===== config.mk =====
export PLATFORM = ihp-sg13g2
export DESIGN_NAME = write_channel_axi
export DESIGN_NICKNAME = d
export VERILOG_FILES = /design/src/rtl/write_channel_axi.sv
export SDC_FILE = /design/constraint.sdc
export NUM_CORES = 1
export LEC_CHECK = 0
export ABC_AREA = 0
export BUFFER_PORTS_ARGS = -buffer_cell sg13g2_buf_2
export CORE_MARGIN = 20
export CORE_UTILIZATION = 46
export CTS_CLUSTER_SIZE = 6
export DETAILED_ROUTE_END_ITERATION = 10
export PLACE_DENSITY_LB_ADDON = 0.08
export SETUP_SLACK_MARGIN = 0.02
export SLEW_MARGIN = 40
export SYNTH_ARGS = -nofsm -noshare
export SYNTH_HDL_FRONTEND = slang
export SYNTH_SLANG_ARGS = --single-unit

===== constraint.sdc =====
create_clock -name ap_clk -period 1.2 [get_ports ap_clk]
set_clock_uncertainty 0.1 [all_clocks]
set_input_delay 0.12 -clock ap_clk [delete_from_list [all_inputs] [get_ports ap_clk]]
set_output_delay 0.12 -clock ap_clk [all_outputs]
set_load 0.005 [all_outputs]

===== src/rtl/write_channel_axi.sv =====
// write_channel_axi
//   Single-beat AXI4 write master for the cache back end. It accepts one word
//   write from the cache controller, drives AW and W independently, collects
//   the B response, and reissues the same write after an error response up
//   to CACHE_WRITE_MAX_RETRY times.
//
// Ports
//   ap_clk, reset          clock, asynchronous active-high reset
//   write_valid/ready      front-end request handshake (accepted in IDLE only)
//   write_addr             word address (byte address without offset bits)
//   write_wdata/wstrb      write data and byte enables
//   write_done             one-cycle pulse: write completed with OKAY
//   write_error            one-cycle pulse: write abandoned, retries exhausted
//   m_axi_aw*              write address channel (single beat, INCR)
//   m_axi_w*               write data channel (wlast == wvalid)
//   m_axi_b*               write response channel (bid ignored)
module write_channel_axi #(
  parameter int         CACHE_BACKEND_ADDR_W  = 32,
  parameter int         CACHE_BACKEND_DATA_W  = 32,
  parameter int         CACHE_BACKEND_NBYTES  = CACHE_BACKEND_DATA_W / 8,
  parameter int         CACHE_BACKEND_BYTE_W  = $clog2(CACHE_BACKEND_NBYTES),
  parameter int         CACHE_AXI_ID_W        = 1,
  parameter int         CACHE_AXI_ID          = 0,
  parameter logic [3:0] CACHE_AXI_CACHE_MODE  = 4'b0011,
  parameter int         CACHE_WRITE_MAX_RETRY = 3
) (
  input  logic                                           ap_clk,
  input  logic                                           reset,
  input  logic                                           write_valid,
  output logic                                           write_ready,
  input  logic [CACHE_BACKEND_ADDR_W-CACHE_BACKEND_BYTE_W-1:0] write_addr,
  input  logic [CACHE_BACKEND_DATA_W-1:0]                write_wdata,
  input  logic [CACHE_BACKEND_NBYTES-1:0]                write_wstrb,
  output logic                                           write_done,
  output logic                                           write_error,
  output logic                                           m_axi_awvalid,
  input  logic                                           m_axi_awready,
  output logic [CACHE_BACKEND_ADDR_W-1:0]                m_axi_awaddr,
  output logic [CACHE_AXI_ID_W-1:0]                      m_axi_awid,
  output logic [7:0]                                     m_axi_awlen,
  output logic [2:0]                                     m_axi_awsize,
  output logic [1:0]                                     m_axi_awburst,
  output logic                                           m_axi_awlock,
  output logic [3:0]                                     m_axi_awcache,
  output logic [2:0]                                     m_axi_awprot,
  output logic [3:0]                                     m_axi_awqos,
  output logic                                           m_axi_wvalid,
  input  logic                                           m_axi_wready,
  output logic [CACHE_BACKEND_DATA_W-1:0]                m_axi_wdata,
  output logic [CACHE_BACKEND_NBYTES-1:0]                m_axi_wstrb,
  output logic                                           m_axi_wlast,
  input  logic                                           m_axi_bvalid,
  output logic                                           m_axi_bready,
  input  logic [1:0]                                     m_axi_bresp,
  input  logic [CACHE_AXI_ID_W-1:0]                      m_axi_bid
);

  localparam int RETRY_W = (CACHE_WRITE_MAX_RETRY > 0) ? $clog2(CACHE_WRITE_MAX_RETRY + 1) : 1;
  localparam logic [RETRY_W-1:0] MAX_CNT = RETRY_W'(CACHE_WRITE_MAX_RETRY);

  typedef enum logic [1:0] {S_IDLE, S_ISSUE, S_RESP} state_t;

  state_t                                           r_state;
  state_t                                           w_state_nxt;
  logic                                             r_aw_done;
  logic                                             r_w_done;
  logic [RETRY_W-1:0]                               r_retry_cnt;
  logic                                             r_done;
  logic                                             r_error;
  logic [CACHE_BACKEND_ADDR_W-CACHE_BACKEND_BYTE_W-1:0] r_addr_q;
  logic [CACHE_BACKEND_DATA_W-1:0]                  r_data_q;
  logic [CACHE_BACKEND_NBYTES-1:0]                  r_strb_q;

  logic w_accept;
  logic w_aw_hs;
  logic w_w_hs;
  logic w_aw_fin;
  logic w_w_fin;
  logic w_okay;
  logic w_can_retry;
  logic w_unused_bid;

  assign w_accept    = write_valid & write_ready;
  assign w_aw_hs     = m_axi_awvalid & m_axi_awready;
  assign w_w_hs      = m_axi_wvalid & m_axi_wready;
  // A channel counts as finished if it completed earlier or completes now.
  assign w_aw_fin    = r_aw_done | w_aw_hs;
  assign w_w_fin     = r_w_done | w_w_hs;
  assign w_okay      = (m_axi_bresp == 2'b00);
  assign w_can_retry = (r_retry_cnt < MAX_CNT);
  assign w_unused_bid = ^m_axi_bid;

  // Constant attributes of a single-beat INCR write.
  assign m_axi_awaddr  = {r_addr_q, {CACHE_BACKEND_BYTE_W{1'b0}}};
  assign m_axi_awid    = CACHE_AXI_ID_W'(CACHE_AXI_ID);
  assign m_axi_awlen   = 8'd0;
  assign m_axi_awsize  = 3'(CACHE_BACKEND_BYTE_W);
  assign m_axi_awburst = 2'b01;
  assign m_axi_awlock  = 1'b0;
  assign m_axi_awcache = CACHE_AXI_CACHE_MODE;
  assign m_axi_awprot  = 3'd0;
  assign m_axi_awqos   = 4'd0;
  assign m_axi_wdata   = r_data_q;
  assign m_axi_wstrb   = r_strb_q;
  assign m_axi_wlast   = m_axi_wvalid;
  assign write_done    = r_done;
  assign write_error   = r_error;

  // ---- state register ----
  always_ff @(posedge ap_clk or posedge reset) begin
    if (reset) begin
      r_state <= S_IDLE;
    end else begin
      r_state <= w_state_nxt;
    end
  end

  // ---- next-state logic ----
  always_comb begin
    w_state_nxt = r_state;
    unique case (r_state)
      S_IDLE:  if (w_accept) w_state_nxt = S_ISSUE;
      S_ISSUE: if (w_aw_fin && w_w_fin) w_state_nxt = S_RESP;
      S_RESP: begin
        if (m_axi_bvalid) begin
          if (!w_okay && w_can_retry) w_state_nxt = S_ISSUE;
          else                        w_state_nxt = S_IDLE;
        end
      end
      default: w_state_nxt = S_IDLE;
    endcase
  end

  // ---- output logic ----
  // write_ready is gated by reset so the front end sees no accept while the
  // block is held in reset even though the state already reads IDLE.
  always_comb begin
    write_ready   = 1'b0;
    m_axi_awvalid = 1'b0;
    m_axi_wvalid  = 1'b0;
    m_axi_bready  = 1'b0;
    unique case (r_state)
      S_IDLE:  write_ready   = ~reset;
      S_ISSUE: begin
        m_axi_awvalid = ~r_aw_done;
        m_axi_wvalid  = ~r_w_done;
      end
      S_RESP:  m_axi_bready  = 1'b1;
      default: ;
    endcase
  end

  // ---- handshake flags, retry counter, completion pulses ----
  always_ff @(posedge ap_clk or posedge reset) begin
    if (reset) begin
      r_aw_done   <= 1'b0;
      r_w_done    <= 1'b0;
      r_retry_cnt <= '0;
      r_done      <= 1'b0;
      r_error     <= 1'b0;
    end else begin
      r_done  <= 1'b0;
      r_error <= 1'b0;
      unique case (r_state)
        S_IDLE: begin
          if (w_accept) begin
            r_retry_cnt <= '0;
            r_aw_done   <= 1'b0;
            r_w_done    <= 1'b0;
          end
        end
        S_ISSUE: begin
          if (w_aw_hs) r_aw_done <= 1'b1;
          if (w_w_hs)  r_w_done  <= 1'b1;
        end
        S_RESP: begin
          if (m_axi_bvalid) begin
            if (w_okay) begin
              r_done <= 1'b1;
            end else if (w_can_retry) begin
              // Reissue both channels with the same registered payload.
              r_retry_cnt <= r_retry_cnt + 1'b1;
              r_aw_done   <= 1'b0;
              r_w_done    <= 1'b0;
            end else begin
              r_error <= 1'b1;
            end
          end
        end
        default: ;
      endcase
    end
  end

  // ---- request payload capture (held stable for all attempts) ----
  always_ff @(posedge ap_clk) begin
    if (w_accept) begin
      r_addr_q <= write_addr;
      r_data_q <= write_wdata;
      r_strb_q <= write_wstrb;
    end
  end

endmodule


Yosys cells after proc, flatten, opt, wreduce, memory -nomap -nowiden
Index checks and enable logic that the tools add are counted.
Widths: inputs -> output; s select.
Cells by class
  add/sub/neg operators: 1
  order comparisons: 1
  eq/ne operators: 9
  muxes and demuxes: 29
  bitwise gates (word level): 8
  reductions and logical operators: 11
Operator list (count)
  $mux 1: 18
  $mux 2: 7
  $ne 2x2->1 const B: 7
  $reduce_and 6->1: 2
  $pmux 1 s3: 2
  $pmux 2 s3: 1
  $reduce_and 5->1: 1
  $logic_not 2->1: 2
  $pmux 2 s2: 1
  $and 1x1->1: 3
  $not 1->1: 3
  $reduce_and 3->1: 1
  $reduce_bool 3->1: 1
  $add 2x1->2 const B: 1
  $eq 2x1->1 const B: 1
  $eq 2x2->1 const B: 1
  $logic_and 1x1->1: 2
  $lt 2x2->1 const B: 1
  $or 1x1->1: 2
  $reduce_bool 2->1: 1
  $logic_not 1->1: 1
Word-level totals
  flip-flop bits (word level): 74
  bits of input ports: 75
  output and inout port bits: 101
  word-level logic and storage cells: 68

Logic depth before layout (Yosys ltp)
Gate-level depths: netlist of run 1.
  depth in word-level cells: 7
  mapped depth: 7
  gate-level depth less buffers: 4

Worst setup path before layout of run 1
Ideal clock, no wire load.
  path kind: register -> register
  start point: register r_state[1]
  end point: register r_data_q[0], in the netlist m_axi_wdata[0]
  setup time: 0.118 ns
  arrival time: 0.723 ns
  data required time: 0.982 ns
  slack: 0.260 ns
  stages on the path, launching flop included: 6
  cells stage by stage: dfrbpq_1 > or3_1 > buf_4 > buf_16 > buf_16 > mux2_1
On the way
  word-level cells in the longest chain between the ends: 3
Ends and longest elaborated chain
  start, declared: RTL line 63  | state_t r_state;
  start signal, assigned: RTL line 114  | r_state <= w_state_nxt;
  $logic_not 2->1: RTL line 142  | unique case (r_state)
  $mux 1: RTL line 142
  $and 1x1->1: RTL line 83  | assign w_accept = write_valid & write_ready;
  end signal, assigned: RTL line 199  | r_data_q <= write_wdata;
  end, declared: RTL line 71  | logic [CACHE_BACKEND_DATA_W-1:0] r_data_q;
No other way between the ends.
A chain may end at the register's enable or synchronous reset.

Worst setup path after layout of run 1
  start point: input m_axi_bresp[1]
  end point: register r_done, in the netlist write_done
On the way
  word-level cells in the longest chain between the ends: 4
Ends and longest elaborated chain
  start, declared: RTL line 54  | input logic [1:0] m_axi_bresp,
  $logic_not 2->1: RTL line 89  | assign w_okay = (m_axi_bresp == 2'b00);
  $mux 1: RTL line 178  | if (w_okay) begin
  $mux 1: RTL line 177  | if (m_axi_bvalid) begin
  $mux 1: RTL line 164  | unique case (r_state)
  end signal, assigned: RTL line 159  | r_done <= 1'b0;
  end signal, assigned: RTL line 162  | r_done <= 1'b0;
  end signal, assigned: RTL line 179  | r_done <= 1'b1;
  end, declared: RTL line 68  | logic r_done;
No other way between the ends.

==> metrics.log, run 1 <==
INFO  metric cp_slowest_cell = sg13g2_dlygate4sd3_1
INFO  metric globalplace.congestion = 0.5618
INFO  metric grt_start_max_net_pins = 17
INFO  metric dieHeight = 150.4 microns
INFO  metric clk_latency = about 0.32 ns
INFO  metric placed_cells_incl_taps = between 400 and 500
INFO  metric synth_top_cell_by_area = sg13g2_dfrbpq_1
INFO  metric drt-vias-per-instance = roughly 4.4
INFO  metric design.die.area = between 20000 and 25000 sq um
INFO  metric drt-total-wl = ~14000 microns
INFO  metric numCtsBuffers = 17
INFO  metric floorplan.initialDensity = around half
INFO  metric timing.final.max_slew_violations = 0
INFO  metric grtUsageTotal = 8.400%
INFO  metric fillers = approximately 450
INFO  metric power_per_cell_area = about 1000 nW/um^2
INFO  metric synth_seq_cells = 74
INFO  metric worst_ep_arrival = between 1 and 1.5 ns
INFO  metric drtAntennaViolNets = 0
INFO  metric multiInputGateArea = ~1500 sq um
INFO  metric cp.required = about 1.3 ns
INFO  metric worst_path_class_setup = in -> reg
INFO  metric pin_slew_with_the_least_headroom_to_its_limit = between 0.2 and 0.25 ns
INFO  metric clk_pin_slew = roughly 0.030 ns
INFO  metric drt_iter0_drc = between 100 and 150
INFO  metric critical_path.startpoint_type = primary input
INFO  metric synthDistinctLibCells = 24
INFO  metric route.vias.total = approximately 2300
INFO  metric setup_viol = 0
INFO  metric synth_top_area_share = 64.70%
INFO  metric h-tree-depth = 4
INFO  metric achievable-frequency = 878.7 MHz
INFO  metric yosysMostFrequentCell = sg13g2_dfrbpq_1
INFO  metric timing.final.hold_violations = 0
INFO  metric fp.coreArea = between 10000 and 15000 sq um
INFO  metric netlist_area = about 5600 sq um
INFO  metric run_status = finished with violations
INFO  metric ys.flop_type = sg13g2_dfrbpq_1
INFO  metric totalNegativeSetupSlack = 0 ns
INFO  metric ir_worst_vdd = around 16 mV
INFO  metric root_buffer_selected_by_cts = sg13g2_buf_4
INFO  metric antenna_fix_cells = 0
INFO  metric detailedRoute.firstPassIterationCount = 4
INFO  metric dp.final_hpwl = ~10000 microns
INFO  metric unrepaired_setup_endpoints_after_global_routing = no
INFO  metric post_dp_cell_area = ~7300 sq um
INFO  metric overflow = 0
INFO  metric grt_first_pass_wirelength = 19980 microns
INFO  metric final_min_period_over_clock_period = 94.84%
INFO  metric worst_hold_class = in -> reg
INFO  metric tritoncts_num_sinks = 74
INFO  metric cts_tree = built
INFO  metric final_critical_path_time_including_i_o_delays_and_setup = roughly 1.1 ns
INFO  metric regArea = 3625 sq um
INFO  metric first_global_vias = between 2000 and 3000
INFO  metric boundaryPins = around 180
INFO  metric fp-row-count = 28
INFO  metric netlist_top_cells_area = sg13g2_dfrbpq_1, sg13g2_mux2_1, sg13g2_buf_1
INFO  metric fin_area = around 9000 sq um
INFO  metric fin_hold_ws = 0.09669 ns
INFO  metric layout.nets = around 600
INFO  metric critical_path.cell_chain = dlygate4sd3_1, buf_2, nor2_1, dlygate4sd3_1, nor2b_1
INFO  metric io_buffer_count = approximately 150
INFO  metric x_dimension_of_the_die = roughly 150 microns
INFO  metric yosysWarnings = 1
INFO  metric tapCellCount = 0
INFO  metric post_synth_most_frequent_cells = sg13g2_dfrbpq_1, sg13g2_mux2_1, sg13g2_buf_1
INFO  metric cap_violations = 0
INFO  metric timing.critical_path.to_type = flip-flop
INFO  metric syn_inst_count = approximately 220
INFO  metric cellLeakagePower = between 200 and 300 nW
INFO  metric share_of_synthesized_area_occupied_by_flip_flops_and_latches = 64.70%
INFO  metric avgSynthCellArea = roughly 26 sq um
INFO  metric fanout_violations = 1
INFO  metric relSlewSlack = between 90 and 100%
INFO  metric critPathMostFrequentCell = sg13g2_dlygate4sd3_1
INFO  metric failed_checks = max-fanout violations
INFO  metric drc_violations_left = 0
INFO  metric timing.critical_path.fanout_max = 5
INFO  metric antenna_violations_before_repair = 0
INFO  metric detail_route.wl_per_cell = between 20 and 30 microns
INFO  metric finalNonFillerCells = 530
INFO  metric post_route_cells_drive_above_1_share = 32.64%
INFO  metric clock_tree.buffer_depth = 2
INFO  metric syn2layout_area_growth = 59.13%
INFO  metric critPathMaxStageDelay = between 0.4 and 0.5 ns
-- worst max-delay path: cells and delay by family --
kind | cells | cell delay (ns)
buffers and inverters | 3 | 0.86
AND/OR/NAND/NOR | 2 | 0.26
-- cell type report --
| cell class | count | area share, % |
|---|---|---|
| inverter | 6 | 0.3663 |
| tie | 94 | 7.652 |
| clock buffer | 17 | 4.396 |
| timing repair buffer | 234 | 29.51 |
| multi-input combinational | 99 | 17.05 |
| clock inverter | 6 | 0.3663 |
| sequential | 74 | 40.66 |
-- timing repair --
action,CTS,global route
setup buffers,1,1
hold buffers,71,0
hold endpoints to repair,71,0
resized for setup,0,2
pin swaps,0,0
endpoints found under the setup margin,2,3
-- state kept, by name, indices dropped and copies added (netlist names), 2 cells and up --
name	cells
m_axi_wdata	32
r_addr_q	30
m_axi_wstrb	4
r_retry_cnt	2
r_state	2
-- path summary, 6_finish.rpt --
check / startpoint / to / slack, ns / cells after the start
worst max-delay path: m_axi_bresp[1] / write_done / 0.06 / 5
worst min-delay path: m_axi_bresp[0] / r_retry_cnt[1] / 0.1 / 5
worst max register to register: r_state[1] / r_addr_q[9] / 0.09 / 4
worst min register to register: r_retry_cnt[1] / write_error / 0.21 / 1
max in group asynchronous: reset / r_retry_cnt[0] / 0.86 / 2
min in group asynchronous: reset / r_state[1] / 0.11 / 2
-- power breakdown --
part	internal, W	switching (W)
clock network	0.00102	0.000627
registers	0.00494	0.000400
logic	0.00149	0.000878
total	0.00744	0.00191
-- placed cells by master, fill, tap and decap left out, drive strengths merged --
master / netlist / routed
mux2: 66 / 66
tielo: 1 / 24
nand2b: 2 / 2
a21o: 1 / 1
nor3: 3 / 3
and2: 1 / 1
dlygate4sd3: 0 / 71
buf: 37 / 180
nand2: 2 / 2
a22oi: 2 / 2
or3: 1 / 1
nor4: 1 / 1
dfrbpq: 74 / 74
nor2b: 2 / 2
or2: 1 / 1
inv: 6 / 12
tiehi: 1 / 70
and3: 1 / 1
a21oi: 2 / 2
nand3b: 2 / 2
o21ai: 5 / 5
nor2: 7 / 7
-- cells by family after synthesis --
group / Yosys count / synth area share, %
DFF: 74 / 64.70
muxes: 66 / 21.37
buffers and inverters: 43 / 8.064
and+or+nand+nor: 23 / 3.854
AOI/OAI and AO/OA: 10 / 1.747
other: 2 / 0.2591
-- stage by stage --
stage                     utilization, %  worst slack, ns  total power, W
after floorplan                        -           0.2595        0.006369
after global placement             62.82           0.1251        0.007478
after detailed placement           62.82           0.1093        0.007553
after CTS                          76.50          0.03194        0.009382
after global routing               76.64          0.02018        0.009783
final                              76.64          0.06197        0.009351
-- metal layers --
| layer | wire (microns) | GRT usage [%] |
|---|---|---|
| Metal5 | 0 | 0 |
| Metal4 | 0 | 0 |
| Metal3 | 5443 | 11.55 |
| Metal2 | 8512 | 23.49 |
Power figures use the tool's default switching activity.
==> run 2: changes to the inputs <==
--- a/config.mk
+++ b/config.mk
@@ -9,6 +9,7 @@
 export BUFFER_PORTS_ARGS = -buffer_cell sg13g2_buf_2
 export CORE_MARGIN = 20
 export CORE_UTILIZATION = 46
+export CTS_BUF_LIST = sg13g2_buf_16
 export CTS_CLUSTER_SIZE = 6
 export DETAILED_ROUTE_END_ITERATION = 10
 export PLACE_DENSITY_LB_ADDON = 0.08
==> metrics.log, run 2 (synthesized netlist as in run 1, its figures left out) <==
INFO  metric mostFrequentLayoutCell = sg13g2_buf_2
INFO  metric worst_ep_arrival = 1.12 ns
INFO  metric final_cell_mix = sg13g2_buf_2, sg13g2_dfrbpq_1, sg13g2_tiehi
INFO  metric clk_pin_slew = approximately 0.02 ns
INFO  metric run_status = finished with violations
INFO  metric first_global_vias = 2456
INFO  metric globalplace.congestion = between 0.5 and 0.6
INFO  metric io_buffer_count = 146
INFO  metric layout.nets = between 500 and 600
INFO  metric post_route_cells_drive_above_1_share = 34.20%
INFO  metric pin_slew_with_the_least_headroom_to_its_limit = ~0.23 ns
INFO  metric tapCellCount = 0
INFO  metric fp.coreArea = between 10000 and 15000 sq um
INFO  metric dieHeight = about 150 microns
INFO  metric totalNegativeSetupSlack = 0 ns
INFO  metric syn2layout_area_growth = 57.32%
INFO  metric root_buffer_selected_by_cts = sg13g2_buf_16
INFO  metric route.vias.total = around 2200
INFO  metric grt_start_max_net_pins = 17
INFO  metric tritoncts_num_sinks = between 70 and 80
INFO  metric cts_repair_resize_count = 0
INFO  metric timing.final.hold_violations = 0
INFO  metric timing.critical_path.fanout_max = 4
INFO  metric timing.final.max_slew_violations = 0
INFO  metric drt_iter0_drc = approximately 100
INFO  metric drt-vias-per-instance = between 4 and 5
INFO  metric worst_hold_class = in -> reg
INFO  metric numCtsBuffers = 17
INFO  metric unrepaired_setup_endpoints_after_global_routing = no
INFO  metric antenna_fix_cells = 0
INFO  metric cts_tree = built
INFO  metric final_core_util = about three quarters
INFO  metric fin_area = slightly below 9000 sq um
INFO  metric grtUsageTotal = under 10%
INFO  metric h-tree-depth = 4
INFO  metric grt_first_pass_wirelength = about 19000 microns
INFO  metric largest_reg_flops = 32
INFO  metric total_power = 0.01047 W
INFO  metric x_dimension_of_the_die = 150.4 microns
INFO  metric worst_path_class_setup = in -> reg
INFO  metric cap_violations = 0
INFO  metric failed_checks = max-fanout violations
INFO  metric drc_violations_left = 0
INFO  metric power_per_cell_area = roughly 1200 nW/um^2
INFO  metric dp.final_hpwl = about 10000 microns
INFO  metric relSlewSlack = 90.96%
INFO  metric ir_worst_vdd = roughly 12 mV
INFO  metric cellLeakagePower = roughly 260 nW
INFO  metric final_critical_path_time_including_i_o_delays_and_setup = 1.142 ns
INFO  metric clk_latency = roughly 0.2 ns
INFO  metric detailedRoute.firstPassIterationCount = 4
INFO  metric detail_route.wl_per_cell = approximately 26 microns
INFO  metric timing.critical_path.to_type = flip-flop
INFO  metric design.die.area = approximately 23000 sq um
INFO  metric floorplan.initialDensity = between 40% and 50%
INFO  metric drtAntennaViolNets = 0
INFO  metric post_dp_cell_area = 7308 sq um
INFO  metric achievable-frequency = 875.5 MHz
INFO  metric drt-total-wl = approximately 13000 microns
INFO  metric clock_tree.buffer_depth = 2
INFO  metric cp.required = approximately 1.2 ns
INFO  metric setup_viol = 0
INFO  metric final_min_period_over_clock_period = 95.19%
INFO  metric critical_path.startpoint_type = primary input
INFO  metric post-cts-setup-buffer-count = 0
INFO  metric fanout_violations = 1
INFO  metric antenna_violations_before_repair = 0
INFO  metric overflow = 0
INFO  metric boundaryPins = around 180
INFO  metric fp-row-count = 28
## run 2: repair_timing
action	in CTS	in global routing
hold buffers	37	6
setup endpoints to repair	0	0
hold endpoints to repair	37	6
## run 2: power by group
| group | switching [W] | internal [W] |
|---|---|---|
| sequential | 0.000394 | 0.00495 |
| clock | 0.000809 | 0.00205 |
| combinational | 0.000837 | 0.00142 |
## run 2: metal layers
layer	global-route usage, %	wire (microns)
Metal3	11.32	5224
Metal5	0	0
Metal2	21.34	7911
Metal4	0	25
## run 2: path summary, 6_finish.rpt
path                                end  slack (ns)  cells after the start      startpoint
setup reg to reg            r_addr_q[3]        0.12                      4      r_state[1]
hold / removal             r_addr_q[16]       0.008                      2  write_addr[16]
max in group asynchronous   write_error        0.75                      2           reset
min in group asynchronous    r_state[0]        0.23                      2           reset
setup / recovery              r_aw_done        0.06                      6    m_axi_bvalid
hold reg to reg                r_w_done        0.21                      2        r_w_done
## run 2: final cells by class
type                            count  area (sq um)
Inverter                            6         32.66
Timing Repair Buffer              204          2159
Clock inverter                      6         32.66
Sequential cell                    74          3625
Clock buffer                       17         771.1
Fill cell                         462          2820
Multi-Input combinational cell     99          1511
Tie cell                           94         682.2
## run 2: worst max-delay path, stage by stage
cell and delay, ns:
sg13g2_dlygate4sd3_1 0.35, sg13g2_buf_2 0.08, sg13g2_nand3b_1 0.15, sg13g2_nor3_2 0.21, sg13g2_or2_1 0.13, sg13g2_a22oi_1 0.07
## run 2: per-stage QoR
step | hold slack (ns) | cells | worst slack [ns]
floorplan | 0.1013 | 310 | 0.2595
global placement | 0.1806 | 434 | 0.1251
detailed placement | 0.1827 | 434 | 0.1093
CTS | 0.00006753 | 494 | 0.08734
global route | 0.0003664 | 500 | 0.02145
finish | 0.008002 | 500 | 0.05775
==> run 3: changes to the inputs <==
--- a/config.mk
+++ b/config.mk
@@ -12,7 +12,7 @@
 export CTS_BUF_LIST = sg13g2_buf_16
 export CTS_CLUSTER_SIZE = 6
 export DETAILED_ROUTE_END_ITERATION = 10
-export PLACE_DENSITY_LB_ADDON = 0.08
+export PLACE_DENSITY = 0.86
 export SETUP_SLACK_MARGIN = 0.02
 export SLEW_MARGIN = 40
 export SYNTH_ARGS = -nofsm -noshare
==> metrics.log, run 3 (synthesized netlist as in run 1, its figures left out) <==
INFO  metric run_status = finished with violations
INFO  metric failed_checks = max-fanout violations
INFO  metric detailedRoute.firstPassIterationCount = 4
INFO  metric clk_pin_slew = about 0.02 ns
INFO  metric first_global_vias = around 2500
INFO  metric overflow = 0
INFO  metric origin_of_the_worst_setup_path = m_axi_bvalid
INFO  metric fp-row-count = 28
INFO  metric drtAntennaViolNets = 0
INFO  metric critical_path.cell_chain = dlygate4sd3_1, buf_2, nand3b_1, nor3_2, or2_1, a22oi_1
INFO  metric achievable-frequency = approximately 900 MHz
INFO  metric cts_tree = built
INFO  metric drt-vias-per-instance = between 4 and 5
INFO  metric largest_reg_flops = 32
INFO  metric layout.nets = roughly 570
INFO  metric grt_start_max_net_pins = 17
INFO  metric clock_tree.buffer_depth = 2
INFO  metric tritoncts_num_sinks = 74
INFO  metric fp.coreArea = approximately 12000 sq um
INFO  metric cap_violations = 0
INFO  metric power_per_cell_area = roughly 1200 nW/um^2
INFO  metric worst_ep_arrival = 1.09 ns
INFO  metric route.vias.total = between 2000 and 2500
INFO  metric final_min_period_over_clock_period = slightly above 90%
INFO  metric cellLeakagePower = between 200 and 300 nW
INFO  metric critical_path.startpoint_type = primary input
INFO  metric crit_family = simple AND/OR/NAND/NOR gates
INFO  metric unrepaired_setup_endpoints_after_global_routing = no
INFO  metric x_dimension_of_the_die = approximately 150 microns
INFO  metric worst_hold_class = in -> reg
INFO  metric final_critical_path_time_including_i_o_delays_and_setup = between 1 and 1.5 ns
INFO  metric post_route_cells_drive_above_1_share = 34.94%
INFO  metric hold_path_startpoint = write_addr[20]
INFO  metric root_buffer_selected_by_cts = sg13g2_buf_16
INFO  metric cp_slowest_cell = sg13g2_dlygate4sd3_1
INFO  metric numCtsBuffers = 17
INFO  metric dieHeight = 150.4 microns
INFO  metric regArea = approximately 3600 sq um
INFO  metric mostFrequentLayoutCell = sg13g2_buf_2
INFO  metric ir_worst_vdd = 10.06 mV
INFO  metric pin_slew_with_the_least_headroom_to_its_limit = about 0.24 ns
INFO  metric setup_viol = 0
INFO  metric dp.final_hpwl = between 10000 and 15000 microns
INFO  metric totalNegativeSetupSlack = 0 ns
INFO  metric worst_path_class_setup = in -> reg
INFO  metric grt_first_pass_wirelength = approximately 19000 microns
INFO  metric cp.required = approximately 1.2 ns
INFO  metric globalplace.congestion = approximately 0.57
INFO  metric worst_r2r_startpoint = r_state[1]
INFO  metric timing.final.hold_violations = 0
INFO  metric antenna_violations_before_repair = 0
INFO  metric timing.critical_path.fanout_max = 4
INFO  metric critPathMaxStageDelay = between 0.3 and 0.4 ns
INFO  metric final_cell_mix = sg13g2_buf_2, sg13g2_dfrbpq_1, sg13g2_tiehi
INFO  metric grtUsageTotal = 8.188%
INFO  metric detail_route.wl_per_cell = about 28 microns
INFO  metric syn2layout_area_growth = 57.64%
INFO  metric fanout_violations = 1
INFO  metric timing.critical_path.to_type = flip-flop
INFO  metric h-tree-depth = 4
INFO  metric multiInputGateArea = ~1500 sq um
INFO  metric drc_violations_left = 0
INFO  metric antenna_fix_cells = 0
INFO  metric drt_iter0_drc = around 110
INFO  metric floorplan.initialDensity = 48.16%
INFO  metric relSlewSlack = approximately nine tenths
INFO  metric boundaryPins = about 180
INFO  metric wp_buf_inv = 2
INFO  metric drt-total-wl = roughly 14000 microns
INFO  metric final_core_util = about 76%
INFO  metric clk_latency = approximately 0.21 ns
INFO  metric fillers = roughly 440
INFO  metric tapCellCount = 0
INFO  metric design.die.area = about 23000 sq um
INFO  metric timing.final.max_slew_violations = 0
INFO  metric io_buffer_count = 146
run 3: changes by cell type in the layout (fill, tap and decap cells not counted):
cell,before,now
sg13g2_nand2b_2,0,1
sg13g2_nand2b_1,2,1
sg13g2_dlygate4sd3_1,43,42
sg13g2_buf_1,8,5
sg13g2_buf_2,151,147
sg13g2_buf_4,2,8
run 3: per-stage QoR:
stage	total power (W)	hold WS, ns	setup slack [ns]	instances	cell area, sq um
finish	0.01056	0.007703	0.09239	498	8833
global route	0.01100	-0.01111	0.02251	498	8833
global placement	0.007463	0.1708	0.1254	432	7330
floorplan	0.006369	0.1013	0.2595	310	6271
detailed placement	0.007578	0.1770	0.08977	432	7330
CTS	0.01057	0.00006478	0.08215	493	8754
run 3: what timing repair did:
item                       CTS  global route
setup endpoints to repair    0             3
resized for setup            0             1
hold buffers                38             4
setup buffers                0             1
hold endpoints to repair    38             4
run 3: area by class of cell:
type	count	share of cell area, %
tie cells	94	7.724
flip-flops and latches	74	41.04
clock inverters	6	0.3698
multi-input cells	99	17.17
inverters	6	0.3698
repair buffers	202	24.59
clock buffers	17	8.730
run 3: routing by layer:
metal / vias up / GRT usage (%) / wire length [microns]
Metal1: 1242 / - / -
Metal2: 1044 / 21.69 / 7920
Metal3: 36 / 12.18 / 6068
Metal4: 0 / 0 / 199
Metal5: - / 0 / 0
run 3: power by group:
part,switching [W],total [W],internal [W]
combinational,0.000866,0.00231,0.00144
clock,0.000819,0.00287,0.00205
sequential,0.000428,0.00538,0.00495
total,0.00211,0.0106,0.00845
run 3: worst paths after layout:
| path | cells past startpoint | endpoint | slack (ns) |
|---|---|---|---|
| max in group asynchronous | 2 | r_w_done | 0.76 |
| min | 2 | r_addr_q[20] | 0.008 |
| max reg2reg | 4 | m_axi_wdata[24] | 0.10 |
| max | 6 | r_w_done | 0.09 |
| min reg2reg | 1 | write_error | 0.20 |
| min in group asynchronous | 2 | write_done | 0.22 |
run 3: worst register-to-register path: stages (launching register included):
cell	delay, ns
sg13g2_dfrbpq_1	0.23
sg13g2_or3_1	0.17
sg13g2_buf_4	0.15
sg13g2_buf_2	0.14
sg13g2_mux2_1	0.19
